==> src/rtl/grip_ctrl.sv <==
// Gripper hand controller: debounced dual-gauge contact sensing, close/hold/open
// sequencing with a closing timeout, and a fixed-period PWM motor drive.
module grip_ctrl #(
    parameter int PWM_PERIOD = 100,
    parameter int DUTY_CLOSE = 60,
    parameter int DUTY_OPEN  = 40,
    parameter int DEBOUNCE   = 4,
    parameter int TIMEOUT    = 1000,
    parameter int OPEN_TIME  = 500
) (
    input  logic       clk,
    input  logic       rst,
    input  logic       i_limit1,
    input  logic       i_limit2,
    input  logic       i_grip_cmd,
    input  logic       i_release_cmd,
    output logic       o_pwm,
    output logic       o_dir,
    output logic       o_busy,
    output logic       o_fault,
    output logic [2:0] o_state
);

    localparam int TMAX = (TIMEOUT > OPEN_TIME) ? TIMEOUT : OPEN_TIME;
    localparam int TW   = $clog2(TMAX + 1);
    localparam int PW   = (PWM_PERIOD > 2) ? $clog2(PWM_PERIOD) : 1;
    localparam int DW   = $clog2(DEBOUNCE + 1);

    typedef enum logic [2:0] {
        IDLE    = 3'd0,
        CLOSING = 3'd1,
        HOLD    = 3'd2,
        OPENING = 3'd3,
        FAULT   = 3'd4
    } state_t;

    state_t          state_q, state_d;
    logic [TW-1:0]   timer_q, timer_d;
    logic [PW-1:0]   pwm_cnt_q, pwm_cnt_d;
    logic [DW-1:0]   deb1_q, deb1_d, deb2_q, deb2_d;
    logic            pwm_q, pwm_d;
    logic            dir_q, dir_d;
    logic            busy_q, busy_d;
    logic            fault_q, fault_d;
    logic            contact;

    function automatic logic [DW-1:0] deb_next(input logic in, input logic [DW-1:0] cnt);
        if (!in)
            return '0;
        if (cnt == DW'(DEBOUNCE))
            return cnt;
        return cnt + DW'(1);
    endfunction

    assign contact = (deb1_q == DW'(DEBOUNCE)) && (deb2_q == DW'(DEBOUNCE));

    always_comb begin
        deb1_d  = deb_next(i_limit1, deb1_q);
        deb2_d  = deb_next(i_limit2, deb2_q);

        state_d = state_q;
        case (state_q)
            IDLE:    if (!i_release_cmd && i_grip_cmd) state_d = CLOSING;
            CLOSING: begin
                if (i_release_cmd)                      state_d = OPENING;
                else if (contact)                       state_d = HOLD;
                else if (timer_q == TW'(TIMEOUT - 1))   state_d = FAULT;
            end
            HOLD: begin
                if (i_release_cmd)                      state_d = OPENING;
                else if (!contact)                      state_d = CLOSING;
            end
            OPENING: if (timer_q == TW'(OPEN_TIME - 1)) state_d = IDLE;
            FAULT:   if (i_release_cmd)                 state_d = OPENING;
            default:                                    state_d = IDLE;
        endcase

        // Timer and PWM phase both restart whenever the state changes
        timer_d   = timer_q;
        pwm_cnt_d = '0;
        if (state_d != state_q) begin
            timer_d = '0;
        end else if (state_q == CLOSING || state_q == OPENING) begin
            if (timer_q != '1)
                timer_d = timer_q + TW'(1);
            if (pwm_cnt_q != PW'(PWM_PERIOD - 1))
                pwm_cnt_d = pwm_cnt_q + PW'(1);
        end

        pwm_d = 1'b0;
        if (state_d == CLOSING)
            pwm_d = 32'(pwm_cnt_d) < 32'(DUTY_CLOSE);
        else if (state_d == OPENING)
            pwm_d = 32'(pwm_cnt_d) < 32'(DUTY_OPEN);
        dir_d   = (state_d == CLOSING) || (state_d == HOLD);
        busy_d  = (state_d == CLOSING) || (state_d == OPENING);
        fault_d = (state_d == FAULT);
    end

    always_ff @(posedge clk) begin
        if (rst) begin
            state_q   <= IDLE;
            timer_q   <= '0;
            pwm_cnt_q <= '0;
            deb1_q    <= '0;
            deb2_q    <= '0;
            pwm_q     <= 1'b0;
            dir_q     <= 1'b0;
            busy_q    <= 1'b0;
            fault_q   <= 1'b0;
        end else begin
            state_q   <= state_d;
            timer_q   <= timer_d;
            pwm_cnt_q <= pwm_cnt_d;
            deb1_q    <= deb1_d;
            deb2_q    <= deb2_d;
            pwm_q     <= pwm_d;
            dir_q     <= dir_d;
            busy_q    <= busy_d;
            fault_q   <= fault_d;
        end
    end

    assign o_state = state_q;
    assign o_pwm   = pwm_q;
    assign o_dir   = dir_q;
    assign o_busy  = busy_q;
    assign o_fault = fault_q;

endmodule

==> config.mk <==
export PLATFORM = ihp-sg13g2
export DESIGN_NAME = grip_ctrl
export DESIGN_NICKNAME = d
export VERILOG_FILES = /design/src/rtl/grip_ctrl.sv
export SDC_FILE = /design/constraint.sdc
export NUM_CORES = 1
export LEC_CHECK = 0
export BUFFER_PORTS_ARGS = -buffer_cell sg13g2_buf_1
export CORE_MARGIN = 24
export CORE_UTILIZATION = 37
export CTS_CLUSTER_SIZE = 8
export DETAILED_ROUTE_END_ITERATION = 6
export GPL_TIMING_DRIVEN = 0
export PLACE_DENSITY_LB_ADDON = 0.1
export SLEW_MARGIN = 25
export SYNTH_ARGS = -nofsm -noshare
export SYNTH_HDL_FRONTEND = slang
export SYNTH_SLANG_ARGS = --single-unit
export TNS_END_PERCENT = 100
==> constraint.sdc <==
create_clock -name clk -period 3.2 [get_ports clk]
set_input_delay 0.32 -clock clk [delete_from_list [all_inputs] [get_ports clk]]
set_output_delay 0.32 -clock clk [all_outputs]
set_load 0.01 [all_outputs]
# [After elaboration in Yosys (flattened, before gate mapping)]
# Cells that the tools add are included.
[word_totals] reg_bits=30 latch_bits=0 ramBits=0 mem_bits_ro=0 elab_cells=67 mem_count=0
[classes] add_sub_neg=4 mul=0 div=0 magnitude_cmp=2 n_eq_ne=17 n_shift=0 mux=26 bitwise=0 n_reduce_logical=9
[op_table] op="two-way mux 3 bit" n=16
[op_table] op="two-way mux 7 bit" n=3
[op_table] op="one-hot mux 3 bit (5 select lines)" n=1
[op_table] op="< comparator 7 x 6 -> 1 bit, second input constant" n=2
[op_table] op="== test 3 x 2 -> 1 bit, second input constant" n=4
[op_table] op="== test 3 bit, second input constant" n=4
[op_table] op="adder 10 x 1 -> 10 bit, second input constant" n=1
[op_table] op="== test 10 bit, second input constant" n=1
[op_table] op="== test 10 x 9 -> 1 bit, second input constant" n=1
[op_table] op="!= test 10 bit, second input constant" n=1
[op_table] op="adder 7 x 1 -> 7 bit, second input constant" n=1
[op_table] op="!= test 7 bit, second input constant" n=1
[op_table] op="adder 3 x 1 -> 3 bit, second input constant" n=2
[op_table] op="== test 3 x 1 -> 1 bit, second input constant" n=2
[op_table] op="two-way mux 1 bit" n=6
[op_table] op="!= test 3 bit, second input constant" n=2
[op_table] op="logical NOT 3 bit" n=1
[op_table] op="logical OR 1 bit" n=3
[op_table] op="!= test 3 bit" n=1
[op_table] op="logical AND 1 bit" n=2
[op_table] op="AND reduction 2 bit" n=1
[op_table] op="OR reduction 2 bit" n=1
[op_table] op="logical NOT 1 bit" n=1

# [Depth between registers and ports, before layout]
# Gate-level depths: netlist (run 1).
[logic_depth] word_depth=10 depth_mapped=9 mapped_depth_nobuf=7

# [Least setup slack after synthesis (run 1)]
# No wires, ideal clock.
[synth_timing] path_type="reg2reg" startpoint="reg timer_q[6]" endpoint="reg timer_q[9]" t_arrival_ps=1312 t_required_ps=3079 slack_ps=1767 stages_incl_launch_ff=10 synth_period_minus_slack_ps=1433 cell_sequence="dfrbpq_1 > and4_1 > and2_2 > nand4_1 > a22oi_1 > mux2_1 > a21o_2 > buf_8 > buf_16 > nor2_2"
[synth_via] elab_chain_len=7 word_cells_on_any_way=12 cone_classes="add/sub (1); eq/ne (4); mux (5); reduce/logical (2)"
[synth_rtl] item="start: declaration" line="38" text="logic [TW-1:0] timer_q, timer_d;"
[synth_rtl] item="start signal: assignment" line="113" text="timer_q <= timer_d;"
[synth_rtl] item="== test 10 bit" line="67" text="else if (timer_q == TW'(TIMEOUT - 1)) state_d = FAULT;"
[synth_rtl] item="two-way mux 3 bit" line="67"
[synth_rtl] item="two-way mux 3 bit" line="66" text="else if (contact) state_d = HOLD;"
[synth_rtl] item="two-way mux 3 bit" line="65" text="if (i_release_cmd) state_d = OPENING;"
[synth_rtl] item="one-hot mux 3 bit (5 select lines)" line="62" text="case (state_q)"
[synth_rtl] item="!= test 3 bit" line="81" text="if (state_d != state_q) begin"
[synth_rtl] item="OR reduction 2 bit (no line)"
# Several ways; a longest one is shown, not always the timed one.
# A chain may end at the register's enable or synchronous reset.

# [Worst setup path in the final report (run 1)]
[layout_timing] startpoint="reg timer_q[6]" endpoint="reg timer_q[6]"
# Same word-level chain as after synthesis.

==> results.tsv, run 1 <==
stage	metric	value	unit
outcome	outcome	completed	
yosys	ys_seq_elements	28	
clock_network	clock-sinks	28	
floorplanning	initial_core_util	0.3884	
clock_network	clkTransAtPathRegs	0.05	ns
routing	drtIter0Drc	30	
finish	multi_input_area	0.001301	mm2
grt	gr-usage-metal4	0	
worst_setup_path	crit_arrival	1.88	ns
grt	grt_use_total	0.03165	
power	peakVddDrop	1.533	mV
floorplanning	fp.dieH	134.8	um
routing	num_vias	1064	
clock_network	cts-resized-gates	0	
floorplanning	die_w	134.8	um
yosys	syn_area_per_cell	17.12	um2
power	seqPwrFrac	0.652	
grt	antenna_found_initial	0	
sta	hold_viol	0	
yosys	synth_top_cell_area_share	0.4916	
sta	drv_fanout	0	
placed_design	placed_area	0.003081	mm2
routing	wl	3.877	mm
placed_design	gp_congestion	0.5297	
grt	grtUsagemetal2	0.07798	
yosys	synth_seq_area_share	0.4916	
min_path	hold_class	in2reg	
yosys	yosysMostFrequentCell	dfrbpq_1	
power	power_leakage	0.2569	uW
worst_setup_path	required	3.27	ns
yosys	synth_area_leaders	dfrbpq_1 49%, xor2_1 7.3%, nor3_1 4.9%	
yosys	synth_compound_area_frac	0.04679	
sta	max-slew-margin-rel	0.8792	
floorplanning	dieArea	0.01818	mm2
floorplanning	std_cell_rows	22	
power	swShare	0.2033	
clock_network	numCtsBuffers	5	
power	net-switching-power	160.1	uW
worst_setup_path	worstSetupPathType	reg2reg	
grt	top_usage_layer	Metal2	
yosys	synthCells	163	
power	intPower	627.0	uW
worst_setup_path	start_kind	flip-flop	
yosys	synthSimpleGateAreaFrac	0.2971	
grt	grt_pass1_vias	1144	
sta	fin_crit_sh	0.5670	
worst_setup_path	cp_max_fo	8	
floorplanning	num_tap_cells	0	
finish	fill_cells	460	
routing	firstDrtPassIters	3	
finish	seqCellArea	0.001372	mm2
sta	tightest_slew	0.3028	ns
clock_network	cts_root_buf	buf_4	
clock_network	cts_tree	built	
placed_design	hpwlAfterDp	3.001	mm
floorplanning	num_io_pins	13	
finish	layout-drive-gt1-share	0.1058	
yosys	yosys.area.top_type	dfrbpq_1	
yosys	muxShareOfSynthArea	0.01300	
power	p_per_area	249.7	mW/mm2
power	p_clk_frac	0.161	
finish	area_delta_synth_final	13.00	%
routing	drc_errors	0	
yosys	synth_area	0.002791	mm2
finish	fin_nets	216	
placed_design	post-place-cells	203	
power	pwr-share-comb	0.187	
routing	routedWlPerCell	18.64	um
sta	clock_skew	0.004493	ns
worst_setup_path	reg2reg_slack	1.39	ns
yosys	synth_comb_area_leader	simple AND/OR/NAND/NOR gates	
sta	tns	0	ns
clock_network	clockBufferDepth	2	
sta	rsz0062_at_grt	false	
grt	grt_max_degree	9	
placed_design	portBuffers	12	
clock_network	postCtsSetupRepairBufs	0	
flow_run	maxCapViolCount	0	
grt	grt_use_metal3	0.05151	
clock_network	holdBufCountCts	0	
sta	drv_slew	0	
yosys	synth_xor_area_frac	0.1092	
yosys	synthTopCellsByCount	28 x dfrbpq_1, 15 x nor3_1, 14 x nor2_1, 14 x xor2_1, 13 x nand2_1	
routing	avgViaCountPerCell	5.115	
sta	max_freq	551.1	MHz
worst_setup_path	cp-end-kind	flip-flop	
finish	postLayoutCellArea	0.003153	mm2
clock_network	clock_latency	0.19	ns
yosys	ys_types	32	
clock_network	htreeDepth	2	
floorplanning	design.core.area	0.007185	mm2
finish	n_antenna_cell	0	
finish	finalNonFillerCells	208	
sta	timing.final.crit_period	1.815	ns
grt	grt_pass1_wl	6.487	mm
yosys	synth_top_flop_cell	dfrbpq_1	
grt	overflow	0	
yosys	synth_warnings	1	
sta	whs	0.3037	ns
sta	finalSetupViolations	0	
routing	postRouteAntennaNets	0	
[kinds of logic after synthesis]
| group | after synthesis |
|---|---|
| AOI/OAI and AO/OA | 13 |
| xor gates and xnor gates | 21 |
| buffers and inverters | 9 |
| DFF | 28 |
| muxes | 2 |
| other | 1 |
| and+or+nand+nor | 89 |
[critical path, cell delays in order (launching register included)]
cell,delay (ns)
dfrbpq_1,0.22
and4_1,0.19
and2_2,0.13
nand4_1,0.12
a22oi_1,0.22
mux2_1,0.22
a21o_2,0.15
buf_8,0.09
buf_16,0.07
buf_1,0.19
nor2_2,0.09
[cell usage in the layout, fill, tap and decap left out, drive strengths merged, types with 3 or more instances in the layout]
| master | count |
|---|---|
| xor2 | 14 |
| xnor2 | 7 |
| nand2 | 13 |
| and2 | 4 |
| a21oi | 7 |
| tiehi | 28 |
| nor4 | 3 |
| inv | 5 |
| nand2b | 8 |
| nor3 | 15 |
| nor2b | 3 |
| dfrbpq | 28 |
| nand3 | 7 |
| nor2 | 25 |
| buf | 22 |
| nand4 | 4 |
[layer usage]
layer / routed length (um) / share of wire / vias up
Metal1: - / - / 637
Metal2: 2162 / 0.56 / 423
Metal3: 1702 / 0.44 / 4
Metal4: 12 / 0.0031 / 0
Metal5: 0 / 0 / -
[sequential cells by signal, indices dropped and copies added (netlist names)]
name / flops
deb2_q: 3
o_dir: 1
deb1_q: 3
o_busy: 1
o_pwm: 1
pwm_cnt_q: 7
timer_q: 10
o_state: 2
[power by group through the flow]
stage | logic (uW) | registers (uW) | clock network, uW
2_1_floorplan | 113 | 521 | 0
3_3_place_gp | 147 | 520 | 0
3_5_place_dp | 149 | 520 | 0
4_1_cts | 150 | 513 | 136
5_1_grt | 164 | 515 | 149
6_report | 147 | 513 | 127
[worst paths after layout]
check | to | cells past startpoint | startpoint
setup / recovery | timer_q[6]$_SDFFE_PP0P_ | 10 | timer_q[6]$_SDFFE_PP0P_
hold / removal | deb1_q[2]$_SDFFE_PP0P_ | 3 | i_limit1
setup reg to reg | timer_q[6]$_SDFFE_PP0P_ | 10 | timer_q[6]$_SDFFE_PP0P_
hold reg to reg | timer_q[9]$_SDFFE_PP0P_ | 2 | timer_q[9]$_SDFFE_PP0P_
[area by class of cell]
| type | count | share of cell area |
|---|---|---|
| repair buffers | 13 | 0.02992 |
| flip-flops and latches | 28 | 0.4350 |
| inverters | 5 | 0.008631 |
| multi-input cells | 125 | 0.4125 |
| tie cells | 28 | 0.06444 |
| plain buffers | 4 | 0.02647 |
| clock buffers | 5 | 0.02301 |
[metrics by stage]
stage	total power, uW	setup WS (ns)	utilization
finish	787.3	1.385	0.4389
global route	828.3	1.224	0.4389
CTS	798.8	1.338	0.4389
detailed placement	669.7	1.362	0.4288
global placement	666.9	1.592	0.4278
floorplan	633.4	1.767	-
Power figures use the tool's default switching activity.
==> inputs of run 2 (changes only) <==
==> constraint.sdc (replaced) <==
create_clock -name clk -period 1.7 [get_ports clk]
set_input_delay 0.17 -clock clk [delete_from_list [all_inputs] [get_ports clk]]
set_output_delay 0.17 -clock clk [all_outputs]
set_load 0.01 [all_outputs]
==> results.tsv, run 2 (synthesis results as in run 1) <==
stage	metric	value	unit	change
routing	routedWlPerCell	18.39	um	-1.3%
finish	final_util	0.4432		+0.004293
clock_network	clock_latency	0.19	ns	about the same
floorplanning	num_io_pins	13		unchanged
finish	layout-drive-gt1-share	0.1137		+0.007975
sta	finalSetupViolations	0		unchanged
clock_network	clkTransAtPathRegs	0.05	ns	about the same
sta	fin_crit_sh	0.9243		+0.3573
routing	wl	3.880	mm	about the same
clock_network	cts_root_buf	buf_4		
sta	drv_fanout	0		unchanged
routing	postRouteAntennaNets	0		unchanged
placed_design	gp_congestion	0.5297		unchanged
grt	grt_use_total	0.03165		unchanged
grt	overflow	0		unchanged
routing	num_vias	1072		+0.75%
sta	clock_skew	0.004921	ns	+0.0004272 ns
worst_setup_path	startpoint	deb2_q[1]$_SDFFE_PP0P_		
sta	max_freq	636.4	MHz	+15%
floorplanning	num_tap_cells	0		unchanged
placed_design	placed_area	0.003081	mm2	unchanged
finish	reg.largest.list	timer_q: 10 flops, pwm_cnt_q: 7 flops		
placed_design	portBuffers	12		unchanged
floorplanning	design.core.area	0.007185	mm2	unchanged
clock_network	htreeDepth	2		unchanged
routing	avgViaCountPerCell	5.081		-0.68%
power	p_per_area	470.3	mW/mm2	+88%
finish	fin_nets	219		+1.4%
finish	area_delta_synth_final	14.11	%	
clock_network	numCtsBuffers	5		unchanged
finish	final_common_cell	tiehi		
routing	drtIter0Drc	35		+17%
worst_setup_path	cp-end-kind	flip-flop		
sta	tightest_slew	0.3045	ns	+0.001718 ns
worst_setup_path	required	1.77	ns	-1.50 ns
finish	top_register	timer_q		
clock_network	cts_tree	built		
worst_setup_path	start_kind	flip-flop		
finish	postLayoutCellArea	0.003184	mm2	+0.98%
worst_setup_path	worstSetupPathType	reg2reg		
routing	firstDrtPassIters	4		+1
sta	timing.final.crit_period	1.571	ns	-0.2432 ns
routing	drc_errors	0		unchanged
worst_setup_path	cpMostUsedCell	nor2_2		
finish	n_antenna_cell	0		unchanged
power	peakVddDrop	2.892	mV	+89%
grt	grt_pass1_wl	6.487	mm	unchanged
worst_setup_path	critical_path.slowest_cell	nor4_2		
worst_setup_path	cp_max_fo	8		unchanged
flow_run	maxCapViolCount	0		unchanged
power	power_leakage	0.2556	uW	-0.53%
worst_setup_path	cp-endpoint	timer_q[6]$_SDFFE_PP0P_		
worst_setup_path	reg2reg_slack	0.13	ns	-1.26 ns
worst_setup_path	crit_arrival	1.64	ns	-0.24 ns
worst_setup_path	max_stage_delay	0.24	ns	+0.02 ns
placed_design	hpwlAfterDp	3.001	mm	unchanged
outcome	outcome	completed		
floorplanning	fp.dieH	134.8	um	unchanged
sta	whs	0.1539	ns	-0.1498 ns
clock_network	clock-sinks	28		unchanged
clock_network	holdBufCountCts	0		unchanged
sta	hold_viol	0		unchanged
floorplanning	die_w	134.8	um	unchanged
sta	rsz0062_at_grt	false		
min_path	min_path_cells	3		unchanged
worst_setup_path	path_cells	nand2b_2, nor4_2, nor2_2, a22oi_1, mux2_1, a21o_2, buf_8, buf_16, buf_4, nor2_2		
sta	drv_slew	0		unchanged
floorplanning	dieArea	0.01818	mm2	unchanged
clock_network	clockBufferDepth	2		unchanged
grt	grt_pass1_vias	1148		+0.35%
worst_setup_path	r2r-start	deb2_q[1]$_SDFFE_PP0P_		
grt	grt_max_degree	9		unchanged
worst_setup_path	reg2regPathDepth	10		unchanged
grt	antenna_found_initial	0		unchanged
min_path	hold_class	in2reg		
sta	max-slew-margin-rel	0.8786		about the same
finish	largest_reg_flops	10		unchanged
floorplanning	std_cell_rows	22		unchanged
floorplanning	initial_core_util	0.3884		unchanged
finish	final_cell_mix	28 x tiehi, 27 x dfrbpq_1, 17 x buf_1		
worst_setup_path	r2r_end	timer_q[6]$_SDFFE_PP0P_		
-- run 2: cell types whose count changed in the layout (fill, tap and decap cells not counted) --
cell      before  now
buf_1         15   17
buf_4          5    6
dfrbpq_1      28   27
dfrbpq_2       0    1
-- run 2: layout make-up --
class	count	area, um2
flip-flops and latches	28	1374
clock buffers	5	72.58
fillers	457	4001
multi-input cells	125	1301
repair buffers	16	123.4
inverters	5	27.22
tie cells	28	203.2
plain buffers	4	83.46
-- run 2: worst min-delay path by stage --
stage	start	endpoint	slack, ns
final	i_limit2	deb2_q[2]$_SDFFE_PP0P_	0.15
after global routing	i_limit2	deb2_q[2]$_SDFFE_PP0P_	0.14
after CTS	i_limit2	deb2_q[2]$_SDFFE_PP0P_	0.14
after detailed placement	deb2_q[0]$_SDFFE_PP0P_	deb2_q[0]$_SDFFE_PP0P_	0.30
after global placement	deb2_q[0]$_SDFFE_PP0P_	deb2_q[0]$_SDFFE_PP0P_	0.29
after floorplan	rst	o_state[1]$_SDFF_PP0_	0.23
-- run 2: worst max-delay path: cells and delay by family (launching register included) --
kind / cells / cell delay [ns]
AOI/OAI and AO/OA: 2 / 0.28
buffers and inverters: 3 / 0.26
DFF: 1 / 0.20
muxes: 1 / 0.20
and+or+nand+nor: 4 / 0.50
-- run 2: routing by layer --
metal | vias up | track usage | routed length, um
Metal1 | 643 | - | -
Metal2 | 425 | 0.07798 | 2170
Metal3 | 4 | 0.05151 | 1702
Metal4 | 0 | 0 | 6
Metal5 | - | 0 | 0
-- run 2: what timing repair did --
action	CTS	global route
setup buffers	1	2
resized for setup	1	2
endpoints found under the setup margin	8	8
pin swaps	1	3
-- run 2: report_power, final --
part	total, uW	internal (uW)	switching (uW)
Combinational	292	140	152
Sequential	966	943	22.9
Clock	239	109	130
-- run 2: stage by stage --
step           cells  power [uW]  setup TNS, ns  setup WS, ns
3_3_place_gp     202        1255              0       0.09209
4_1_cts          209        1510              0      0.008975
2_1_floorplan    190        1192              0        0.2670
5_1_grt          211        1574              0      0.003732
3_5_place_dp     203        1261         -1.070       -0.1385
6_report         211        1497              0        0.1286
==> inputs of run 3 (changes only) <==
--- a/config.mk
+++ b/config.mk
@@ -11,6 +11,7 @@
 export CTS_CLUSTER_SIZE = 8
 export DETAILED_ROUTE_END_ITERATION = 6
 export GPL_TIMING_DRIVEN = 0
+export MAX_ROUTING_LAYER = Metal4
 export PLACE_DENSITY_LB_ADDON = 0.1
 export SLEW_MARGIN = 25
 export SYNTH_ARGS = -nofsm -noshare
==> constraint.sdc (replaced) <==
create_clock -name clk -period 1.81 [get_ports clk]
set_input_delay 0.181 -clock clk [delete_from_list [all_inputs] [get_ports clk]]
set_output_delay 0.181 -clock clk [all_outputs]
set_load 0.01 [all_outputs]
==> results.tsv, run 3 (synthesis results as in run 1) <==
stage	metric	value	unit	change
grt	grt_pass1_vias	1156		+0.70%
routing	drtIter0Drc	38		+8.6%
placed_design	dp_worst_setup_slack	-0.02850	ns	+0.1100 ns
power	seqPwrFrac	0.650		+0.005
sta	clock_skew	0.004224	ns	-0.0006963 ns
finish	reg.largest.list	timer_q: 10 flops, pwm_cnt_q: 7 flops		
sta	finalSetupViolations	0		unchanged
sta	timing.final.crit_period	1.648	ns	+0.07673 ns
worst_setup_path	worstSetupPathType	reg2reg		
grt	antenna_found_initial	0		unchanged
clock_network	clock-sinks	28		unchanged
clock_network	holdBufCountCts	0		unchanged
routing	firstDrtPassIters	3		-1
power	net-switching-power	283.9	uW	-7.0%
grt	overflow	0		unchanged
grt	grt_use_total	0.04393		+0.01227
routing	num_vias	1062		-0.93%
sta	tightest_slew	0.3030	ns	-0.001497 ns
finish	largest_reg_flops	10		unchanged
power	swShare	0.2032		-0.0005956
placed_design	gp_congestion	0.6359		+20%
min_path	hold_class	in2reg		
power	pwr-share-comb	0.190		-0.005
finish	area_delta_synth_final	13.33	%	
power	p_per_area	441.8	mW/mm2	-6.0%
routing	postRouteAntennaNets	0		unchanged
power	intPower	1113	uW	-6.6%
floorplanning	std_cell_rows	22		unchanged
grt	grt_pass1_wl	6.487	mm	unchanged
sta	drv_fanout	0		unchanged
finish	top_register	timer_q		
floorplanning	design.core.area	0.007185	mm2	unchanged
flow_run	maxCapViolCount	0		unchanged
finish	fill_cells	458		+0.22%
clock_network	clock_latency	0.19	ns	about the same
clock_network	clockBufferDepth	2		unchanged
clock_network	htreeDepth	2		unchanged
sta	drv_slew	0		unchanged
grt	grt_max_degree	9		unchanged
floorplanning	initial_core_util	0.3884		unchanged
power	peakVddDrop	2.709	mV	-6.3%
finish	finalNonFillerCells	209		-0.95%
floorplanning	num_io_pins	13		unchanged
worst_setup_path	start_kind	flip-flop		
clock_network	cts_tree	built		
floorplanning	fp.dieH	134.8	um	unchanged
routing	avgViaCountPerCell	5.081		about the same
finish	fin_nets	217		-0.91%
placed_design	hpwlAfterDp	3.001	mm	unchanged
worst_setup_path	crit_arrival	1.72	ns	+0.08 ns
sta	fin_ws	0.1619	ns	+0.03327 ns
sta	max-slew-margin-rel	0.8792		about the same
finish	final_util	0.4402		-0.003030
finish	n_antenna_cell	0		unchanged
routing	wl	3.868	mm	-0.31%
finish	final_cell_mix	28 x dfrbpq_1, 28 x tiehi, 15 x nor3_1, 15 x buf_1		
placed_design	post-place-cells	203		unchanged
sta	rsz0062_at_grt	false		
floorplanning	die_w	134.8	um	unchanged
floorplanning	dieArea	0.01818	mm2	unchanged
worst_setup_path	cp_max_fo	8		unchanged
sta	max_freq	606.8	MHz	-4.7%
outcome	outcome	completed		
routing	routedWlPerCell	18.51	um	+0.64%
worst_setup_path	cp-end-kind	flip-flop		
clock_network	clkTransAtPathRegs	0.05	ns	about the same
floorplanning	num_tap_cells	0		unchanged
worst_setup_path	required	1.88	ns	+0.11 ns
power	power_leakage	0.2567	uW	+0.45%
finish	layout-drive-gt1-share	0.1100		-0.003696
placed_design	portBuffers	12		unchanged
power	p_clk_frac	0.160		about the same
clock_network	numCtsBuffers	5		unchanged
clock_network	cts_root_buf	buf_4		
sta	fin_crit_sh	0.9106		-0.01378
sta	hold_viol	0		unchanged
routing	drc_errors	0		unchanged
run 3: path summary, 6_finish.rpt:
| path | from | end | slack [ns] | depth (start not counted) |
|---|---|---|---|---|
| worst max-delay path | timer_q[6]$_SDFFE_PP0P_ | timer_q[6]$_SDFFE_PP0P_ | 0.16 | 10 |
| worst min-delay path | i_limit2 | deb2_q[1]$_SDFFE_PP0P_ | 0.17 | 3 |
| worst max register to register | timer_q[6]$_SDFFE_PP0P_ | timer_q[6]$_SDFFE_PP0P_ | 0.16 | 10 |
| worst min register to register | deb2_q[0]$_SDFFE_PP0P_ | deb2_q[0]$_SDFFE_PP0P_ | 0.31 | 1 |
run 3: power groups by stage:
stage	clock, uW	sequential (uW)	combinational [uW]
6_report	224	908	266
5_1_grt	264	910	296
4_1_cts	240	907	269
3_5_place_dp	0	920	264
3_3_place_gp	0	919	260
2_1_floorplan	0	921	199
run 3: area by class of cell:
type,count,area [um2],share of cell area
Buffer,4,83.46,0.02639
Clock buffer,5,72.58,0.02295
Sequential cell,28,1372,0.4337
Inverter,5,27.22,0.008606
Multi-Input combinational cell,125,1301,0.4114
Tie cell,28,203.2,0.06426
Timing Repair Buffer,14,103.4,0.03270
run 3: critical path: stages, from the launching register on:
cell and delay, ns:
dfrbpq_1 0.22, and4_1 0.19, and2_2 0.13, nand4_1 0.11
a22oi_1 0.15, mux2_1 0.20, a21o_2 0.15, buf_8 0.09
buf_16 0.07, buf_2 0.14, nor2_2 0.07
run 3: per-stage QoR:
stage / instance area, um2 / total power (uW) / TNS (ns) / hold WS, ns
2_1_floorplan: 2987 / 1120 / 0 / 0.2369
3_3_place_gp: 3074 / 1179 / 0 / 0.2886
3_5_place_dp: 3081 / 1184 / -0.1900 / 0.3021
4_1_cts: 3161 / 1416 / 0 / 0.1520
5_1_grt: 3163 / 1470 / 0 / 0.1507
6_report: 3163 / 1397 / 0 / 0.1653
run 3: metal layers:
layer / GRT usage / vias up / wire length (um)
Metal5: - / - / 0
Metal4: 0 / 0 / 0
Metal3: 0.05151 / 0 / 1706
Metal2: 0.07798 / 424 / 2162
Metal1: - / 638 / -
run 3: what timing repair did:
item / 4_1_cts / 5_1_grt
pin swaps: 1 / 0
gates resized for setup: 0 / 1
gates cloned: 0 / 0
setup buffers: 1 / 0
setup endpoints to repair: 8 / 8
